File: config.mk
export PLATFORM = asap7
export DESIGN_NAME = pll_reset_sequencer
export DESIGN_NICKNAME = d
export VERILOG_FILES = /design/src/rtl/pll_reset_sequencer.sv
export SDC_FILE = /design/constraint.sdc
export NUM_CORES = 1
export LEC_CHECK = 0
export BUFFER_PORTS_ARGS = -buffer_cell BUFx3_ASAP7_75t_R
export CORE_AREA = 1 1 8.7 8.9
export CORNER = WC
export CTS_BUF_LIST = BUFx2_ASAP7_75t_R BUFx4_ASAP7_75t_R BUFx8_ASAP7_75t_R
export CTS_CLUSTER_SIZE = 40
export DETAILED_ROUTE_END_ITERATION = 8
export DIE_AREA = 0 0 9.7 9.9
export PLACE_DENSITY = 0.58
export REMOVE_ABC_BUFFERS = 1
export SKIP_CTS_REPAIR_TIMING = 1
export SYNTH_ARGS = -nofsm -noshare
export SYNTH_HDL_FRONTEND = slang
export SYNTH_SLANG_ARGS = --single-unit
File: constraint.sdc
# times in ps, capacitances in fF
create_clock -name clock -period 630 [get_ports clock]
set_input_delay 189 -clock clock [delete_from_list [all_inputs] [get_ports clock]]
set_output_delay 189 -clock clock [all_outputs]
set_load 1 [all_outputs]
File: src/rtl/pll_reset_sequencer.sv
// Purpose: sequences SDRAM-controller and system resets from a debounced PLL lock, with init timeout/retry.
// Latency: lock to reset_sdram release = SYNC_STAGES+LOCK_STABLE+SDRAM_HOLD+1 cycles; init_done to reset_system release = SYS_HOLD+1.
// Backpressure: none; sdram_init_done is a level handshake and any lock loss forces both resets back on.
module pll_reset_sequencer #(
  parameter int SYNC_STAGES  = 2,
  parameter int LOCK_STABLE  = 1024,
  parameter int SDRAM_HOLD   = 16,
  parameter int INIT_TIMEOUT = 65536,
  parameter int SYS_HOLD     = 16
) (
  input  logic       clock,
  input  logic       reset,
  input  logic       pll_locked,
  input  logic       sdram_init_done,
  output logic       reset_sdram,
  output logic       reset_system,
  output logic [2:0] state,
  output logic       timeout_flag,
  output logic [7:0] relock_count
);

  // One shared cycle counter sized for the longest interval it ever has to measure.
  localparam int MAX_AB = (LOCK_STABLE > SDRAM_HOLD) ? LOCK_STABLE : SDRAM_HOLD;
  localparam int MAX_CD = (INIT_TIMEOUT > SYS_HOLD) ? INIT_TIMEOUT : SYS_HOLD;
  localparam int MAX_P  = (MAX_AB > MAX_CD) ? MAX_AB : MAX_CD;
  localparam int CW     = $clog2(MAX_P) + 1;

  localparam logic [CW-1:0] LOCK_LAST = CW'(LOCK_STABLE - 1);
  localparam logic [CW-1:0] HOLD_LAST = CW'(SDRAM_HOLD - 1);
  localparam logic [CW-1:0] INIT_LAST = CW'(INIT_TIMEOUT - 1);
  localparam logic [CW-1:0] SYS_LAST  = CW'(SYS_HOLD - 1);

  typedef enum logic [2:0] {
    S_WAIT_LOCK  = 3'd0,
    S_STABLE     = 3'd1,
    S_SDRAM_RST  = 3'd2,
    S_SDRAM_INIT = 3'd3,
    S_SYS_RST    = 3'd4,
    S_RUN        = 3'd5
  } state_t;

  logic [SYNC_STAGES-1:0] sync_q;
  logic                   locked_s;
  state_t                 state_q;
  logic [CW-1:0]          cnt_q;
  logic                   reset_sdram_q;
  logic                   reset_system_q;
  logic                   timeout_flag_q;
  logic [7:0]             relock_q;

  assign locked_s = sync_q[SYNC_STAGES-1];

  // Bring the asynchronous lock indication into the clock domain; only the last stage is ever used.
  always_ff @(posedge clock) begin
    if (reset) begin
      sync_q <= '0;
    end else begin
      sync_q <= {sync_q[SYNC_STAGES-2:0], pll_locked};
    end
  end

  // Sequencing FSM: lock loss outranks every other transition; reset outputs are registered from the
  // state held in the previous cycle so they change only on the cycle after a state is entered.
  always_ff @(posedge clock) begin
    if (reset) begin
      state_q        <= S_WAIT_LOCK;
      cnt_q          <= '0;
      reset_sdram_q  <= 1'b1;
      reset_system_q <= 1'b1;
      timeout_flag_q <= 1'b0;
      relock_q       <= 8'd0;
    end else begin
      // The SDRAM controller runs only in INIT/SYS_RST/RUN, the system only in RUN, so
      // reset_system can never be low while reset_sdram is high.
      reset_sdram_q  <= (state_q == S_WAIT_LOCK) || (state_q == S_STABLE) ||
                        (state_q == S_SDRAM_RST);
      reset_system_q <= (state_q != S_RUN);

      if (!locked_s && (state_q != S_WAIT_LOCK)) begin
        state_q <= S_WAIT_LOCK;
        cnt_q   <= '0;
        if ((state_q == S_RUN) && (relock_q != 8'hFF)) begin
          relock_q <= relock_q + 8'd1;
        end
      end else begin
        case (state_q)
          S_WAIT_LOCK: begin
            if (!locked_s) begin
              cnt_q <= '0;
            end else if (cnt_q == LOCK_LAST) begin
              state_q <= S_STABLE;
              cnt_q   <= '0;
            end else begin
              cnt_q <= cnt_q + 1'b1;
            end
          end
          S_STABLE: begin
            state_q <= S_SDRAM_RST;
            cnt_q   <= '0;
          end
          S_SDRAM_RST: begin
            if (cnt_q == HOLD_LAST) begin
              state_q <= S_SDRAM_INIT;
              cnt_q   <= '0;
            end else begin
              cnt_q <= cnt_q + 1'b1;
            end
          end
          S_SDRAM_INIT: begin
            // A done arriving on the timeout cycle still counts as success.
            if (sdram_init_done) begin
              state_q <= S_SYS_RST;
              cnt_q   <= '0;
            end else if (cnt_q == INIT_LAST) begin
              state_q        <= S_SDRAM_RST;
              cnt_q          <= '0;
              timeout_flag_q <= 1'b1;
            end else begin
              cnt_q <= cnt_q + 1'b1;
            end
          end
          S_SYS_RST: begin
            // The controller falling out of init sends it back through its own reset.
            if (!sdram_init_done) begin
              state_q <= S_SDRAM_RST;
              cnt_q   <= '0;
            end else if (cnt_q == SYS_LAST) begin
              state_q <= S_RUN;
              cnt_q   <= '0;
            end else begin
              cnt_q <= cnt_q + 1'b1;
            end
          end
          S_RUN: begin
            cnt_q <= '0;
          end
          default: begin
            state_q <= S_WAIT_LOCK;
            cnt_q   <= '0;
          end
        endcase
      end
    end
  end

  assign reset_sdram  = reset_sdram_q;
  assign reset_system = reset_system_q;
  assign state        = state_q;
  assign timeout_flag = timeout_flag_q;
  assign relock_count = relock_q;

endmodule

==> impl_metrics.csv, run 1 <==
group,metric,value,unit
drt,drt_iter0_drc,28,
cts,htree_num_levels,2,
cts,cts_sinks,33,
logic_synthesis,synth_cells,171,
layout,layout_common_cells,"DFFHQNx1 (33), AND3x1 (22), INVx1 (18)",
floorplan,num_rows,28,
timing,timing.fmax,2041,MHz
layout,area_growth,14.34,%
floorplan,num_io_pins,18,
timing,period_minus_slack,489.9,ps
setup_path,worstSetupPathType,"reg2out",
power,p_leak,356.5,nW
worst_hold_path,hold_path.class,"reg2reg",
cts,clk_pin_slew,46,ps
placed_design,place_area,25.34,um2
layout,layout_commonest_cell,"DFFHQNx1",
floorplan,die_y,9.900,um
logic_synthesis,ys_seq_elements,33,
setup_path,start_kind,"register",
status,status,"complete, no violations",
global_route,track_usage,4.815,%
timing,maxSlewViolCount,0,
timing,rsz0062_at_grt,"false",
setup_path,critical_path.max_fanout,9,
drt,vias,1458,
logic_synthesis,yosysTopAreaCellShare,42.44,%
setup_path,cp.required,441,ps
drt,drt_wl_total,347,um
cts,cts_made_buffers,5,
cts,cts_tree,"done",
drt,drc,0,
power,p_per_area,2921,mW/mm2
drt,firstDrtPassIters,4,
timing,setup_tns,0,ps
timing,setup_viol,0,
power,peakVddDrop,0.5754,mV
timing,finalHoldViolations,0,
flow_run,drv_cap,0,
global_route,grt_pass1_vias,1398,
layout,fin_area,25.92,um2
placed_design,dp_hpwl,264.2,um
logic_synthesis,yosys-top-cells-area,"DFFHQNx1 (42%), AND3x1 (8.5%), NAND2x1 (6.6%), OR4x1 (5.0%), AND2x2 (4.2%)",
layout,nNetsFinal,194,
drt,vias_per_cell,5.903,
setup_path,cp-end-kind,"primary output",
cts,clk_latency,74,ps
global_route,grt_start_max_net_pins,18,
global_route,grt_pass1_wl,616,um
logic_synthesis,ys_warn_count,1,
drt,wl_per_cell,1.405,um
global_route,grt-ovfl-total,0,
floorplan,start_util,39.11,%
floorplan,die_area,96.03,um2
drt,postRouteAntennaNets,0,
logic_synthesis,syn_avg_cell_area,0.1326,um2
logic_synthesis,synth_top_area_cell,"DFFHQNx1",
cts,cts_root_buffer,"BUFx2",
layout,drive_gt1_share,34.55,%
timing,tightestPinTransition,106.7,ps
floorplan,die_x,9.700,um
setup_path,arrival,301,ps
logic_synthesis,synth_area,22.67,um2
layout,diodes,0,
timing,skew,7.196,ps
placed_design,io_buffers,17,
logic_synthesis,ys_types,27,
timing,fin_crit_sh,77.75,%
timing,slew_headroom,66.64,%
setup_path,r2r_setup_slack,143,ps
floorplan,core,57.97,um2
placed_design,place_congestion,0.5401,
layout,fillCellCount,312,
logic_synthesis,yosysSeqAreaShare,42.44,%
cts,clockBufferDepth,2,
-- cell type report --
class	instances	area, um2	area share [%]
Multi-Input combinational cell	115	11.81	45.56
Sequential cell	33	9.623	37.12
Tap cell	56	1.633	6.299
Timing Repair Buffer	17	1.487	5.737
Inverter	18	0.7873	3.037
Clock buffer	8	0.5832	2.250
-- worst max-delay path, stage by stage (launching register included) --
cell and delay, ps:
DFFHQNx1 125, INVx1 59, BUFx3 42
-- stage by stage --
step	utilization, %	power, mW	setup WS (ps)	instances	hold WS [ps]
4_1_cts	44.72	0.07643	138.1	247	73.61
2_1_floorplan	-	0.05221	169.4	166	70.20
5_1_grt	44.72	0.07787	119.9	247	77.43
6_report	44.72	0.07572	140.1	247	72.07
3_3_place_gp	43.71	0.05292	108.5	239	74.63
3_5_place_dp	43.71	0.05296	99.33	239	73.95
-- worst paths after layout --
kind	cells after the start	to	startpoint
max	2	state[0]	state[0]
min	1	sync_q[1]	sync_q[0]
max reg2reg	5	cnt_q[16]	cnt_q[0]
min reg2reg	1	sync_q[1]	sync_q[0]
-- cells by family after synthesis --
kind of cell	share of synthesized area (%)
buf+inv	5.466
compound gates	12.22
xor+xnor	4.952
simple gates	34.92
flops	42.44
-- synth_stat cells (all sizes together) --
master,instances
AND3,22
OA221,1
AO32,1
INV,18
OR3,6
OR4,14
AO21,2
NOR2,4
AOI21,1
OR2,7
OA211,2
NAND2,17
XNOR2,4
BUF,5
OA21,8
AND4,2
XOR2,3
OA31,2
OR5,3
AOI211,1
AND2,11
OAI21,4
DFFHQN,33
-- report_power, final --
part / switching [mW] / internal [mW] / total [mW]
registers: 0.000141 / 0.0486 / 0.0488
clock network: 0.0150 / 0.00991 / 0.0249
logic: 0.000975 / 0.000785 / 0.00202
-- metal layers --
metal | share of wire, % | track usage [%] | wire, um | vias to the layer above
M1 | - | - | - | 627
M7 | 0 | 0 | 0 | -
M6 | 0 | 0 | 0 | 0
M5 | 4.0 | 2.155 | 14 | 0
M2 | 48 | 11.56 | 165 | 763
M3 | 42 | 8.035 | 146 | 53
M4 | 5.8 | 2.026 | 20 | 15
-- registers in the layout, summed over array words and instances, names as in the netlist --
name and flops:
cnt_q 17, relock_count 8, timeout_flag 1, reset_system 1
sync_q 2, reset_sdram 1, state 3
(Power assumes the default switching activity.)
==> inputs of run 2 (changes only) <==
==> constraint.sdc (replaced) <==
# times in ps, capacitances in fF
create_clock -name clock -period 460 [get_ports clock]
set_input_delay 138 -clock clock [delete_from_list [all_inputs] [get_ports clock]]
set_output_delay 138 -clock clock [all_outputs]
set_load 1 [all_outputs]
==> impl_metrics.csv, run 2 (synthesis gave the netlist of run 1 again) <==
group,metric,value,unit
power,p_leak,378.3,nW
timing,finalHoldViolations,0,
floorplan,die_x,9.700,um
drt,drt_iter0_drc,11,
worst_hold_path,hold_path.class,"reg2reg",
global_route,grt_start_max_net_pins,18,
floorplan,die_area,96.03,um2
global_route,grt-ovfl-total,0,
timing,holdWs,70.88,ps
timing,setup_viol,0,
status,status,"complete, no violations",
setup_path,critical_path.max_fanout,6,
drt,vias,1581,
setup_path,cp.required,515,ps
cts,cts_sinks,33,
placed_design,io_buffers,17,
power,p_per_area,3811,mW/mm2
floorplan,core,57.97,um2
layout,drive_gt1_share,39.02,%
layout,area_growth,18.71,%
flow_run,drv_cap,0,
setup_path,cp-end-kind,"register",
layout,nNetsFinal,208,
floorplan,start_util,39.11,%
setup_path,worstSetupPathType,"reg2reg",
timing,rsz0062_at_grt,"false",
drt,drc,0,
floorplan,die_y,9.900,um
power,total_power,0.1026,mW
timing,period_minus_slack,442.3,ps
timing,skew,7.057,ps
cts,cts_made_buffers,5,
timing,timing.fmax,2261,MHz
timing,tightestPinTransition,91.77,ps
layout,diodes,0,
cts,clk_latency,75,ps
cts,clk_pin_slew,48,ps
cts,htree_num_levels,2,
placed_design,dp_hpwl,298.2,um
global_route,track_usage,5.180,%
timing,slew_headroom,71.32,%
cts,clockBufferDepth,2,
setup_path,worstRegToRegCells,5,
power,peakVddDrop,0.8389,mV
drt,postRouteAntennaNets,0,
drt,vias_per_cell,6.057,
cts,cts_tree,"done",
drt,drt_wl_total,393,um
drt,firstDrtPassIters,3,
layout,largest_register_ffs,17,
cts,cts_root_buffer,"BUFx2",
timing,fin_crit_sh,96.15,%
floorplan,num_rows,28,
placed_design,place_congestion,0.5538,
global_route,grt_pass1_wl,650,um
worst_hold_path,hold_depth,1,
setup_path,arrival,497,ps
placed_design,pre_cts_slack,11.19,ps
global_route,grt_pass1_vias,1493,
drt,wl_per_cell,1.506,um
timing,final.setup.worst_slack,17.71,ps
timing,maxSlewViolCount,0,
setup_path,start_kind,"register",
floorplan,num_io_pins,18,
layout,layout_common_cells,"DFFHQNx1 (33), AND3x1 (22), BUFx2 (20)",
layout,layout_commonest_cell,"DFFHQNx1",
layout,largest_register,"cnt_q",
## run 2: cell types whose count changed in the layout (fill, tap and decap cells not counted)
| cell | previous run | this run |
|---|---|---|
| BUFx2 | 8 | 20 |
| INVx2 | 0 | 2 |
## run 2: final timing paths
kind | slack, ps | from | to
max | 18 | cnt_q[6] | cnt_q[16]
min | 71 | sync_q[0] | sync_q[1]
max reg2reg | 18 | cnt_q[6] | cnt_q[16]
min reg2reg | 71 | sync_q[0] | sync_q[1]
## run 2: worst max-delay path: stages (launching register included)
cell	delay, ps
DFFHQNx1	113
OR4x1	64
OR4x2	89
OR4x2	80
XNOR2x2	47
AND2x2	28
## run 2: report_power, final
part | internal [mW] | switching, mW | total [mW] | leakage, nW
clock network | 0.0112 | 0.0216 | 0.0329 | 7.07
logic | 0.00121 | 0.00148 | 0.00297 | 286
registers | 0.0665 | 0.000130 | 0.0667 | 84.9
total | 0.0790 | 0.0232 | 0.103 | 378
## run 2: per-stage QoR
stage / cell area (um2) / TNS [ps] / instances / utilization [%]
after global routing: 26.91 / 0 / 261 / 46.43
after detailed placement: 26.36 / 0 / 253 / 45.47
after global placement: 26.36 / 0 / 253 / 45.47
final: 26.91 / 0 / 261 / 46.43
after CTS: 26.91 / 0 / 261 / 46.43
after floorplan: 22.22 / -0.6431 / 166 / -
## run 2: area by class of cell
cell class              instances  area, um2
repair buffers                 31      2.508
flip-flops and latches         33      9.623
fillers                       307      31.06
inverters                      18     0.7873
well taps                      56      1.633
clock buffers                   6     0.4374
multi-input cells             115      11.81
clock inverters                 2     0.1166
## run 2: metal layers
layer	vias to the layer above	routed length [um]	track usage, %
M7	-	0	0
M6	0	0	0
M5	0	13	2.067
M4	17	21	1.902
M3	64	183	9.532
M2	845	174	11.86
M1	655	-	-
==> inputs of run 3 (changes only) <==
--- a/config.mk
+++ b/config.mk
@@ -5,7 +5,7 @@
 export SDC_FILE = /design/constraint.sdc
 export NUM_CORES = 1
 export LEC_CHECK = 0
-export BUFFER_PORTS_ARGS = -buffer_cell BUFx3_ASAP7_75t_R
+export BUFFER_PORTS_ARGS = -buffer_cell BUFx2_ASAP7_75t_R
 export CORE_AREA = 1 1 8.7 8.9
 export CORNER = WC
 export CTS_BUF_LIST = BUFx2_ASAP7_75t_R BUFx4_ASAP7_75t_R BUFx8_ASAP7_75t_R
==> impl_metrics.csv, run 3 (synthesis gave the netlist of run 1 again) <==
group,metric,value,unit
global_route,grt-ovfl-total,0,
power,p_seq_share,63.1,%
timing,skew,7.243,ps
cts,clk_latency,74,ps
drt,drt_iter0_drc,19,
layout,nNetsFinal,210,
placed_design,place_congestion,0.5464,
cts,cts_root_buffer,"BUFx2",
placed_design,dp_hpwl,296.7,um
drt,wl_per_cell,1.443,um
timing,fin_crit_sh,96.12,%
layout,largest_register_ffs,17,
cts,cts_tree,"done",
drt,firstDrtPassIters,2,
drt,vias,1533,
setup_path,cp-end-kind,"register",
drt,vias_per_cell,5.851,
cts,cts_made_buffers,5,
flow_run,drv_cap,0,
setup_path,arrival,512,ps
timing,slew_headroom,71.10,%
floorplan,num_rows,28,
global_route,grt_start_max_net_pins,18,
floorplan,die_y,9.900,um
drt,drc,0,
setup_path,start_kind,"register",
timing,period_minus_slack,442.1,ps
power,p_leak,366.3,nW
status,status,"complete, no violations",
layout,diodes,0,
power,peakVddDrop,1.016,mV
timing,timing.fmax,2262,MHz
layout,drive_gt1_share,39.32,%
timing,setup_viol,0,
setup_path,worstSetupPathType,"reg2reg",
worst_hold_path,hold_path.class,"reg2reg",
cts,htree_num_levels,2,
power,p_per_area,3938,mW/mm2
drt,postRouteAntennaNets,0,
power,switching_share,20.50,%
cts,clk_pin_slew,44,ps
drt,drt_wl_total,378,um
layout,largest_register,"cnt_q",
layout,fin_area,26.87,um2
floorplan,die_area,96.03,um2
floorplan,num_io_pins,18,
timing,tightestPinTransition,92.49,ps
floorplan,core,57.97,um2
global_route,track_usage,5.066,%
cts,clockBufferDepth,2,
power,p_comb_share,2.8,%
floorplan,die_x,9.700,um
floorplan,start_util,39.11,%
setup_path,critical_path.max_fanout,17,
setup_path,cp.required,530,ps
timing,setup_tns,0,ps
layout,area_growth,18.52,%
power,power.internal,0.08375,mW
power,p_switching,0.02169,mW
power,p_clk_share,34.1,%
timing,maxSlewViolCount,0,
global_route,grt_pass1_vias,1494,
cts,cts_sinks,33,
global_route,grt_pass1_wl,643,um
placed_design,place_area,26.26,um2
timing,rsz0062_at_grt,"false",
layout,layout_commonest_cell,"BUFx2",
placed_design,io_buffers,17,
timing,finalHoldViolations,0,
layout,layout_common_cells,"BUFx2 (39), DFFHQNx1 (33), AND3x1 (22)",
run 3: cell count changes in the layout (fill, tap and decap cells not counted), sizes merged:
cell | previous run | this run
INV | 20 | 18
BUF | 37 | 40
run 3: path summary, 6_finish.rpt:
check	slack (ps)	cells after the start	from	to
min	71	1	sync_q[0]	sync_q[1]
max reg2reg	18	5	cnt_q[4]	cnt_q[16]
min reg2reg	71	1	sync_q[0]	sync_q[1]
max	18	5	cnt_q[4]	cnt_q[16]
run 3: area by class of cell:
class,instances,area (um2)
Clock buffer,7,0.6124
Multi-Input combinational cell,115,11.81
Tap cell,56,1.633
Timing Repair Buffer,33,2.406
Inverter,18,0.7873
Sequential cell,33,9.623
Fill cell,318,31.10
run 3: metal layers:
metal	GRT usage [%]	routed length, um	vias up
M4	2.026	25	17
M1	-	-	658
M7	0	0	-
M3	9.304	174	54
M5	1.803	11	0
M2	11.69	165	804
M6	0	0	0
run 3: metrics by stage:
stage | worst slack [ps] | utilization (%) | hold slack, ps | power [mW] | cells
2_1_floorplan | -0.6431 | - | 70.20 | 0.07139 | 166
3_3_place_gp | 11.37 | 45.30 | 72.05 | 0.07259 | 255
3_5_place_dp | 5.828 | 45.30 | 71.72 | 0.07261 | 255
4_1_cts | 19.37 | 46.35 | 71.20 | 0.1066 | 262
5_1_grt | 6.643 | 46.35 | 74.61 | 0.1090 | 262
6_report | 17.86 | 46.35 | 71.00 | 0.1058 | 262
run 3: power groups by stage:
stage          Combinational (mW)  Sequential [mW]  Clock [mW]
2_1_floorplan             0.00170           0.0697           0
3_3_place_gp              0.00294           0.0696           0
3_5_place_dp              0.00296           0.0697           0
4_1_cts                   0.00296           0.0668      0.0368
5_1_grt                   0.00311           0.0667      0.0392
6_report                  0.00294           0.0668      0.0361
run 3: critical path, cell delays in order (launching register included):
cell and delay, ps:
DFFHQNx1 88, OR5x1 86, OR4x2 91, OA21x2 53, OA31x2 68, AND2x2 49
